===== src/rtl/alu_ctrl_pipe.sv =====
`default_nettype none
// ============================================================================
// Module   : alu_ctrl_pipe
// Purpose  : Registered MIPS ALU-control stage. Decodes opcode + funct into
//            an ALU operation code, an ALUSrc select and an illegal flag.
//            Valid/ready handshake on both sides. A new MULT/DIV is held off
//            while the multi-cycle mult/div unit is still busy.
// Options  : ALU_STATS_EN - adds saturating instruction / illegal counters
//            (stat_insn, stat_illegal).
// Revision : 1.0 - initial release
// ============================================================================
module alu_ctrl_pipe #(
    parameter int ALUOP_W    = 4,
    parameter int MULDIV_LAT = 8,
    parameter int STAT_W     = 16
) (
    input  logic               clk,
    input  logic               rst_n,
    input  logic               flush,
    input  logic               in_valid,
    output logic               in_ready,
    input  logic [5:0]         in_op,
    input  logic [5:0]         in_funct,
    output logic               out_valid,
    input  logic               out_ready,
    output logic [ALUOP_W-1:0] out_aluop,
    output logic               out_alusrc,
    output logic               out_illegal,
    output logic               md_busy
`ifdef ALU_STATS_EN
    ,
    output logic [STAT_W-1:0]  stat_insn,
    output logic [STAT_W-1:0]  stat_illegal
`endif
);

    // ALU operation codes
    localparam logic [3:0] c_AND  = 4'd0;
    localparam logic [3:0] c_OR   = 4'd1;
    localparam logic [3:0] c_ADD  = 4'd2;
    localparam logic [3:0] c_XOR  = 4'd3;
    localparam logic [3:0] c_NOR  = 4'd4;
    localparam logic [3:0] c_SLL  = 4'd5;
    localparam logic [3:0] c_SUB  = 4'd6;
    localparam logic [3:0] c_SLT  = 4'd7;
    localparam logic [3:0] c_SLTU = 4'd8;
    localparam logic [3:0] c_SRL  = 4'd9;
    localparam logic [3:0] c_SRA  = 4'd10;
    localparam logic [3:0] c_LUI  = 4'd11;
    localparam logic [3:0] c_MULT = 4'd12;
    localparam logic [3:0] c_DIV  = 4'd13;

    localparam int                 c_CNT_W = $clog2(MULDIV_LAT + 1);
    localparam logic [c_CNT_W-1:0] c_LAT   = c_CNT_W'(MULDIV_LAT);
    localparam logic [c_CNT_W-1:0] c_ONE   = c_CNT_W'(1);

    // Parameter sanity checks at elaboration
    if (ALUOP_W < 4) begin : g_chk_aluop_w
        $error("alu_ctrl_pipe: ALUOP_W must be >= 4");
    end
    if (MULDIV_LAT < 1) begin : g_chk_lat
        $error("alu_ctrl_pipe: MULDIV_LAT must be >= 1");
    end
    if (STAT_W < 1) begin : g_chk_stat_w
        $error("alu_ctrl_pipe: STAT_W must be >= 1");
    end

    logic [3:0]         w_aluop;
    logic               w_alusrc;
    logic               w_illegal;
    logic               w_md_req;
    logic               w_md_block;
    logic               w_in_ready;
    logic               w_in_hs;
    logic               w_out_hs;

    logic               r_out_valid;
    logic [3:0]         r_aluop;
    logic               r_alusrc;
    logic               r_illegal;
    logic               r_out_md;
    logic [c_CNT_W-1:0] r_cnt;

    // Combinational decode of opcode / funct; unknown encodings flag illegal
    always_comb begin
        w_aluop   = c_AND;
        w_alusrc  = 1'b0;
        w_illegal = 1'b0;
        case (in_op)
            6'h00: begin
                case (in_funct)
                    6'h20, 6'h21: w_aluop = c_ADD;
                    6'h22, 6'h23: w_aluop = c_SUB;
                    6'h24:        w_aluop = c_AND;
                    6'h25:        w_aluop = c_OR;
                    6'h26:        w_aluop = c_XOR;
                    6'h27:        w_aluop = c_NOR;
                    6'h2A:        w_aluop = c_SLT;
                    6'h2B:        w_aluop = c_SLTU;
                    6'h00:        w_aluop = c_SLL;
                    6'h02:        w_aluop = c_SRL;
                    6'h03:        w_aluop = c_SRA;
                    6'h18, 6'h19: w_aluop = c_MULT;
                    6'h1A, 6'h1B: w_aluop = c_DIV;
                    default:      w_illegal = 1'b1;
                endcase
            end
            6'h08, 6'h09, 6'h23, 6'h2B: begin w_aluop = c_ADD;  w_alusrc = 1'b1; end
            6'h0A:                      begin w_aluop = c_SLT;  w_alusrc = 1'b1; end
            6'h0B:                      begin w_aluop = c_SLTU; w_alusrc = 1'b1; end
            6'h0C:                      begin w_aluop = c_AND;  w_alusrc = 1'b1; end
            6'h0D:                      begin w_aluop = c_OR;   w_alusrc = 1'b1; end
            6'h0E:                      begin w_aluop = c_XOR;  w_alusrc = 1'b1; end
            6'h0F:                      begin w_aluop = c_LUI;  w_alusrc = 1'b1; end
            6'h04, 6'h05:               w_aluop = c_SUB;
            default:                    w_illegal = 1'b1;
        endcase
    end

    // A mult/div must wait while the unit runs or while one still sits in the output stage
    assign w_md_req   = (w_aluop == c_MULT) || (w_aluop == c_DIV);
    assign w_md_block = md_busy || (r_out_valid && r_out_md);
    assign w_in_ready = !flush && (!r_out_valid || out_ready) && !(w_md_req && w_md_block);
    assign w_in_hs    = in_valid && w_in_ready;
    // An output transfer completes even when flush is asserted in the same cycle
    assign w_out_hs   = r_out_valid && out_ready;

    // Output stage register: load on accept, drop on drain, kill on flush
    always_ff @(posedge clk or negedge rst_n) begin
        if (!rst_n) begin
            r_out_valid <= 1'b0;
            r_aluop     <= 4'd0;
            r_alusrc    <= 1'b0;
            r_illegal   <= 1'b0;
            r_out_md    <= 1'b0;
        end else begin
            if (flush) begin
                r_out_valid <= 1'b0;
            end else if (w_in_hs) begin
                r_out_valid <= 1'b1;
            end else if (w_out_hs) begin
                r_out_valid <= 1'b0;
            end
            if (w_in_hs) begin
                r_aluop   <= w_aluop;
                r_alusrc  <= w_alusrc;
                r_illegal <= w_illegal;
                r_out_md  <= w_md_req;
            end
        end
    end

    // Mult/div busy counter: loads when a MULT/DIV leaves, then counts down to zero
    always_ff @(posedge clk or negedge rst_n) begin
        if (!rst_n) begin
            r_cnt <= '0;
        end else if (w_out_hs && r_out_md) begin
            r_cnt <= c_LAT;
        end else if (r_cnt != '0) begin
            r_cnt <= r_cnt - c_ONE;
        end
    end

    // Zero-extend the 4-bit code to the configured output width
    always_comb begin
        out_aluop      = '0;
        out_aluop[3:0] = r_aluop;
    end

    assign in_ready    = w_in_ready;
    assign out_valid   = r_out_valid;
    assign out_alusrc  = r_alusrc;
    assign out_illegal = r_illegal;
    assign md_busy     = (r_cnt != '0);

`ifdef ALU_STATS_EN
    localparam logic [STAT_W-1:0] c_STAT_ONE = STAT_W'(1);

    logic [STAT_W-1:0] r_stat_insn;
    logic [STAT_W-1:0] r_stat_illegal;

    // Saturating counters of delivered instructions and delivered illegal ones
    always_ff @(posedge clk or negedge rst_n) begin
        if (!rst_n) begin
            r_stat_insn    <= '0;
            r_stat_illegal <= '0;
        end else if (w_out_hs) begin
            if (r_stat_insn != '1) begin
                r_stat_insn <= r_stat_insn + c_STAT_ONE;
            end
            if (r_illegal && (r_stat_illegal != '1)) begin
                r_stat_illegal <= r_stat_illegal + c_STAT_ONE;
            end
        end
    end

    assign stat_insn    = r_stat_insn;
    assign stat_illegal = r_stat_illegal;
`endif

endmodule
`default_nettype wire


===== config.mk =====
export PLATFORM = asap7
export DESIGN_NAME = alu_ctrl_pipe
export DESIGN_NICKNAME = d
export VERILOG_FILES = /design/src/rtl/alu_ctrl_pipe.sv
export SDC_FILE = /design/constraint.sdc
export NUM_CORES = 1
export LEC_CHECK = 0
export BUFFER_PORTS_ARGS = -buffer_cell BUFx2_ASAP7_75t_R
export CAP_MARGIN = 20
export CORE_AREA = 2.5 2.5 7.3 11.1
export CORNER = TC
export CTS_BUF_LIST = BUFx2_ASAP7_75t_R
export CTS_CLUSTER_DIAMETER = 20
export DETAILED_ROUTE_END_ITERATION = 12
export DIE_AREA = 0 0 9.8 13.6
export PLACE_DENSITY = 0.63
export SYNTH_ARGS = -nofsm -noshare
export SYNTH_HDL_FRONTEND = slang
export SYNTH_SLANG_ARGS = --single-unit

===== constraint.sdc =====
# times in ps, capacitances in fF
create_clock -name clk -period 290 [get_ports clk]
set_clock_uncertainty 5 [all_clocks]
set_input_delay 0 -clock clk [delete_from_list [all_inputs] [get_ports clk]]
set_output_delay 0 -clock clk [all_outputs]
set_load 0.5 [all_outputs]

==> impl_metrics.env, run 1 <==
export IMPL_vias=1243
export IMPL_grt_usage_pct=3.27
export IMPL_fin_setup_tns_ps=0
export IMPL_ant_nets=0
export IMPL_synthAdderAreaFrac_pct=0
export IMPL_final_common_cell="BUFx2"
export IMPL_postCtsSetupBuffers=0
export IMPL_core_area_um2=39.8
export IMPL_viasPerCell=5.33
export IMPL_pwr_share_comb_pct=48.2
export IMPL_seqPwrFrac_pct=38.7
export IMPL_drv_cap=0
export IMPL_drive_above_1_share_pct=45.6
export IMPL_fp_dieW_um=9.80
export IMPL_wl_per_cell_um=1.46
export IMPL_first_iter_violations=38
export IMPL_power_internal_uw=123
export IMPL_num_nets_final=190
export IMPL_synth_seq_cells=12
export IMPL_clockBufferDepth=2
export IMPL_switchingPower_uw=67.4
export IMPL_synth_cell_types=29
export IMPL_critPathMaxFanout=7
export IMPL_place_area_um2=19.1
export IMPL_clock_latency_ps=40
export IMPL_cts_repair_resized=0
export IMPL_ios=26
export IMPL_synthArstFlopShare_pct=100
export IMPL_crit_type="register to register"
export IMPL_clkPwrFrac_pct=13.1
export IMPL_synth_comb_area_leader="compound AO/OA/AOI/OAI gates"
export IMPL_diodes=0
export IMPL_drc=0
export IMPL_die_y_um=13.6
export IMPL_ys_seq_area_share_pct=29.4
export IMPL_hold_viol_final=0
export IMPL_min_period_ps=278
export IMPL_io_buffers=25
export IMPL_cts_tree="built"
export IMPL_start_kind="register"
export IMPL_grt_max_degree=13
export IMPL_setup_viol=0
export IMPL_leakage_uw=0.0136
export IMPL_initial_core_util_pct=38.9
export IMPL_most_common_layout_cells="BUFx2 (38), INVx1 (18), DFFASRHQNx1 (12), TIEHIx1 (12)"
export IMPL_yosys_area_top_type_share_pct=29.4
export IMPL_numCtsBuffers=3
export IMPL_swShare_pct=35.4
export IMPL_cp_end_kind="register"
export IMPL_ir_drop_v=0.00502
export IMPL_drt_first_pass_iters=2
export IMPL_finalCritPeriodShare_pct=95.8
export IMPL_avgSynthCellArea_um2=0.125
export IMPL_cts_root_buf="BUFx2"
export IMPL_yosysTopAreaCell="DFFASRHQNx1"
export IMPL_yosysWarnings=1
export IMPL_postLayoutCellArea_um2=20.0
export IMPL_crit_arrival_ps=295
export IMPL_dp_hpwl_um=299
export IMPL_clkTransAtPathRegs_ps=21
export IMPL_crit_chain="NOR2x1 -> OR3x1 -> OR2x2 -> OA21x2 -> OAI21x1 -> OA22x2"
export IMPL_slew_headroom_pct=78.3
export IMPL_area_delta_synth_final_pct=29.7
export IMPL_syn_inst=124
export IMPL_die_area_um2=133
export IMPL_synthSimpleGateAreaFrac_pct=23.9
export IMPL_rows=31
export IMPL_gr_total_overflow=0
export IMPL_grt_pass1_wl_um=574
export IMPL_synth_flop_cell="DFFASRHQNx1"
export IMPL_required_ps=307
export IMPL_fillers=242
export IMPL_tightest_slew_ps=69.3
export IMPL_slew_viol_final=0
export IMPL_grt_pass1_vias=1237
export IMPL_wl_um=341
export IMPL_fmax_mhz=3600
export IMPL_synth_compound_area_share_pct=34.6
export IMPL_power_density_nw_per_um2=9490
export IMPL_htreeDepth=1
export IMPL_synth_area_leaders="DFFASRHQNx1 (29%), OA211x2 (6.0%), AOI21x1 (5.3%)"
export IMPL_cp_slowest_cell="DFFASRHQNx1"
export IMPL_rsz0062_at_grt="false"
export IMPL_crit_family="simple AND/OR/NAND/NOR gates"
export IMPL_gp_congestion=0.495
export IMPL_status="finished clean"
export IMPL_synth_area_um2=15.5
export IMPL_cts_hold_buffers=10
export IMPL_synth_xor_area_share_pct=1.04
export IMPL_slowest_delay_ps=70
export IMPL_crit_buf_inv=0
export IMPL_hp_class="primary input to asynchronous set/reset pin"
export IMPL_cts_sinks=12
-- routing by layer --
layer	part of all wire, %	routed length, µm	track usage (%)
M7	0	0	0
M6	0	0	0
M5	7.3	25	1.96
M4	8.5	29	1.43
M3	52	177	7.11
M2	32	108	5.37
-- layout make-up --
class,instances,area [µm²],area share (%)
Multi-Input combinational cell,86,9.20,45.9
Sequential cell,12,4.55,22.7
Timing Repair Buffer,38,2.81,14.0
Tap cell,62,1.81,9.02
Inverter,20,0.933,4.65
Tie cell,12,0.525,2.62
Clock buffer,3,0.219,1.09
-- through the flow --
| stage | std cells | setup slack, ps | total power (µW) | util, % | hold WS [ps] |
|---|---|---|---|---|---|
| 2_1_floorplan | 135 | 16.9 | 136 | - | -26.2 |
| 3_3_place_gp | 220 | 19.2 | 164 | 48.0 | 0.528 |
| 3_5_place_dp | 220 | 14.7 | 165 | 48.0 | 0.608 |
| 4_1_cts | 233 | 14.1 | 192 | 50.4 | 0.269 |
| 5_1_grt | 233 | 6.28 | 199 | 50.4 | 1.19 |
| 6_report | 233 | 12.0 | 190 | 50.4 | 0.784 |
-- path summary, 6_finish.rpt --
check | start | endpoint | slack, ps | depth (start not counted)
max in group asynchronous | rst_n | out_aluop[0]$_DFFE_PN0P_ | 261 | 4
min in group clk | in_funct[2] | out_aluop[0]$_DFFE_PN0P_ | 2 | 4
max reg2reg | out_valid$_DFFE_PN0P_ | out_aluop[2]$_DFFE_PN0P_ | 12 | 6
min reg2reg | r_cnt[3]$_DFFE_PN0P_ | r_cnt[3]$_DFFE_PN0P_ | 54 | 1
max | out_valid$_DFFE_PN0P_ | out_aluop[2]$_DFFE_PN0P_ | 12 | 6
min | rst_n | out_aluop[3]$_DFFE_PN0P_ | 0.8 | 4
-- flip-flops by register name, summed over array words and instances, names as in the netlist --
| register | flops |
|---|---|
| r_cnt | 4 |
| out_illegal | 1 |
| out_valid | 1 |
| out_alusrc | 1 |
| out_aluop | 4 |
| r_out_md | 1 |
-- synth_stat cells (2+ instances only) --
cell	number
OR2x2	3
NAND2x1	5
NOR2x2	2
INVx1	18
OA211x2	8
AND2x2	6
OR3x1	4
INVx3	2
OA21x2	8
BUFx6f	5
AOI21x1	7
OA22x2	3
AND4x1	2
AND3x1	8
AO32x1	2
AO21x1	6
OAI21x1	5
NOR2x1	8
DFFASRHQNx1	12
-- worst min-delay path: cells and delay by family --
family | cells | cell delay [ps]
buffers and inverters | 4 | 79
-- cells by family (layout without fill, tap and decap cells) --
| group | Yosys count | count (layout) |
|---|---|---|
| buffers and inverters | 25 | 61 |
| other | 1 | 12 |
| AND/OR/NAND/NOR | 40 | 40 |
| flip-flops | 12 | 12 |
| XOR/XNOR | 1 | 1 |
| AO/OA/AOI/OAI | 45 | 45 |
-- power groups by stage --
stage	combinational [µW]	sequential, µW	clock, µW
2_1_floorplan	60.5	75.7	0
3_3_place_gp	89.0	74.8	0
3_5_place_dp	90.4	75.0	0
4_1_cts	92.9	73.8	25.4
5_1_grt	97.6	74.5	27.3
6_report	91.7	73.7	24.9
Note: power is estimated with default switching activity, not from simulation.
==> inputs of run 2 (changes only) <==
--- a/config.mk
+++ b/config.mk
@@ -7,13 +7,13 @@
 export LEC_CHECK = 0
 export BUFFER_PORTS_ARGS = -buffer_cell BUFx2_ASAP7_75t_R
 export CAP_MARGIN = 20
-export CORE_AREA = 2.5 2.5 7.3 11.1
+export CORE_AREA = 2.5 2.5 7 10.4
 export CORNER = TC
 export CTS_BUF_LIST = BUFx2_ASAP7_75t_R
 export CTS_CLUSTER_DIAMETER = 20
 export DETAILED_ROUTE_END_ITERATION = 12
-export DIE_AREA = 0 0 9.8 13.6
-export PLACE_DENSITY = 0.63
+export DIE_AREA = 0 0 9.5 12.9
+export PLACE_DENSITY = 0.71
 export SYNTH_ARGS = -nofsm -noshare
 export SYNTH_HDL_FRONTEND = slang
 export SYNTH_SLANG_ARGS = --single-unit
==> impl_metrics.env, run 2 (synthesized netlist as in run 1, its figures left out) <==
export IMPL_rsz0062_at_grt="false"
export IMPL_pwr_share_comb_pct=48.0
export IMPL_required_ps=310
export IMPL_cts_sinks=12
export IMPL_first_iter_violations=42
export IMPL_num_nets_final=192
export IMPL_postCtsSetupBuffers=0
export IMPL_numCtsBuffers=3
export IMPL_r2r_cells=6
export IMPL_timing_reg2reg_setup_slack_ps=25
export IMPL_cts_root_buf="BUFx2"
export IMPL_switchingPower_uw=68.2
export IMPL_grt_pass1_vias=1294
export IMPL_cts_hold_buffers=12
export IMPL_diodes=0
export IMPL_drive_above_1_share_pct=46.6
export IMPL_cp_end_kind="register"
export IMPL_ant_nets=0
export IMPL_crit_type="register to register"
export IMPL_clockBufferDepth=2
export IMPL_drt_first_pass_iters=3
export IMPL_core_area_um2=33.5
export IMPL_vias=1239
export IMPL_fillers=212
export IMPL_dp_hpwl_um=293
export IMPL_grt_pass1_wl_um=539
export IMPL_setup_viol=0
export IMPL_clkTransAtPathRegs_ps=24
export IMPL_gr_total_overflow=0
export IMPL_clock_latency_ps=41
export IMPL_final_setup_worst_slack_ps=24.9
export IMPL_htreeDepth=1
export IMPL_finalCritPeriodShare_pct=91.4
export IMPL_drc=0
export IMPL_hold_path_startpoint="in_op[5]"
export IMPL_slew_viol_final=0
export IMPL_holdPathStages=4
export IMPL_r2r_end="out_aluop[3]$_DFFE_PN0P_"
export IMPL_cts_repair_resized=0
export IMPL_crit_arrival_ps=285
export IMPL_clkPwrFrac_pct=14.6
export IMPL_area_delta_synth_final_pct=29.9
export IMPL_fin_cells=230
export IMPL_critPathMaxFanout=7
export IMPL_min_period_ps=265
export IMPL_status="finished clean"
export IMPL_fp_dieW_um=9.50
export IMPL_swShare_pct=35.5
export IMPL_power_internal_uw=124
export IMPL_place_area_um2=18.9
export IMPL_viasPerCell=5.39
export IMPL_gp_congestion=0.510
export IMPL_die_area_um2=123
export IMPL_initial_core_util_pct=46.2
export IMPL_final_common_cell="BUFx2"
export IMPL_ir_drop_v=0.00385
export IMPL_dp_slack_ps=24.4
export IMPL_p_total_uw=192
export IMPL_hold_viol_final=0
export IMPL_grt_max_degree=13
export IMPL_seqPwrFrac_pct=37.5
export IMPL_dpl_cell_count=214
export IMPL_die_y_um=12.9
export IMPL_grt_usage_pct=3.33
export IMPL_fmax_mhz=3770
export IMPL_tightest_slew_ps=65.0
export IMPL_fin_setup_tns_ps=0
export IMPL_start_kind="register"
export IMPL_most_common_layout_cells="BUFx2 (40), INVx1 (18), DFFASRHQNx1 (12), TIEHIx1 (12)"
export IMPL_hold_end="out_illegal$_DFFE_PN0P_"
export IMPL_drv_cap=0
export IMPL_slew_headroom_pct=79.7
export IMPL_rows=28
export IMPL_wl_per_cell_um=1.39
export IMPL_postLayoutCellArea_um2=20.1
export IMPL_hp_class="primary input to register"
export IMPL_io_buffers=25
export IMPL_reg2reg_from="out_valid$_DFFE_PN0P_"
export IMPL_cts_tree="built"
export IMPL_leakage_uw=0.0138
export IMPL_wl_um=319
export IMPL_ios=26
export IMPL_power_density_nw_per_um2=9560
==> run 2: changes by cell type in the layout (fill, tap and decap cells not counted), sizes merged <==
cell / change
INV: +1
BUF: +2
==> run 2: layout make-up <==
cell class              count  area (µm²)  share of cell area [%]
flip-flops and latches     12        4.55                    22.7
clock inverters             1      0.0583                   0.290
inverters                  20       0.933                    4.65
clock buffers               3       0.219                    1.09
repair buffers             40        2.96                    14.7
well taps                  56        1.63                    8.13
multi-input cells          86        9.20                    45.8
tie cells                  12       0.525                    2.61
==> run 2: worst max-delay path by stage <==
stage / to / slack [ps] / start / depth (start not counted)
after floorplan: out_aluop[0]$_DFFE_PN0P_ / 17 / out_valid$_DFFE_PN0P_ / 7
after global placement: out_aluop[1]$_DFFE_PN0P_ / 27 / out_valid$_DFFE_PN0P_ / 6
after detailed placement: out_aluop[0]$_DFFE_PN0P_ / 24 / out_valid$_DFFE_PN0P_ / 6
after CTS: out_aluop[3]$_DFFE_PN0P_ / 26 / out_valid$_DFFE_PN0P_ / 6
after global routing: out_aluop[3]$_DFFE_PN0P_ / 17 / out_valid$_DFFE_PN0P_ / 6
final: out_aluop[3]$_DFFE_PN0P_ / 25 / out_valid$_DFFE_PN0P_ / 6
==> run 2: routing by layer <==
| layer | wire length, µm | GRT usage (%) | up-vias |
|---|---|---|---|
| M1 | - | - | 519 |
| M2 | 88 | 4.83 | 647 |
| M3 | 181 | 8.06 | 55 |
| M4 | 29 | 1.21 | 18 |
| M5 | 20 | 1.84 | 0 |
| M6 | 0 | 0 | 0 |
| M7 | 0 | 0 | - |
==> run 2: critical path, cell delays in order, from the launching register on <==
cell and delay (ps):
DFFASRHQNx1 70, NOR2x1 26, OR3x1 38, OR2x2 26, OA21x2 29, OAI21x1 22, OA22x2 32
==> run 2: power groups by stage <==
stage / logic (µW) / clock network [µW] / registers (µW)
2_1_floorplan: 60.5 / 0 / 75.7
3_3_place_gp: 89.3 / 0 / 73.2
3_5_place_dp: 90.3 / 0 / 73.5
4_1_cts: 93.4 / 28.4 / 72.2
5_1_grt: 98.3 / 29.3 / 73.0
6_report: 92.1 / 27.9 / 71.9
==> run 2: metrics by stage <==
step                hold slack [ps]  utilization (%)
floorplan                     -26.2                -
global placement            -0.0736             56.5
detailed placement            0.338             56.5
CTS                            1.61             60.0
global route                   2.64             60.0
finish                         1.95             60.0
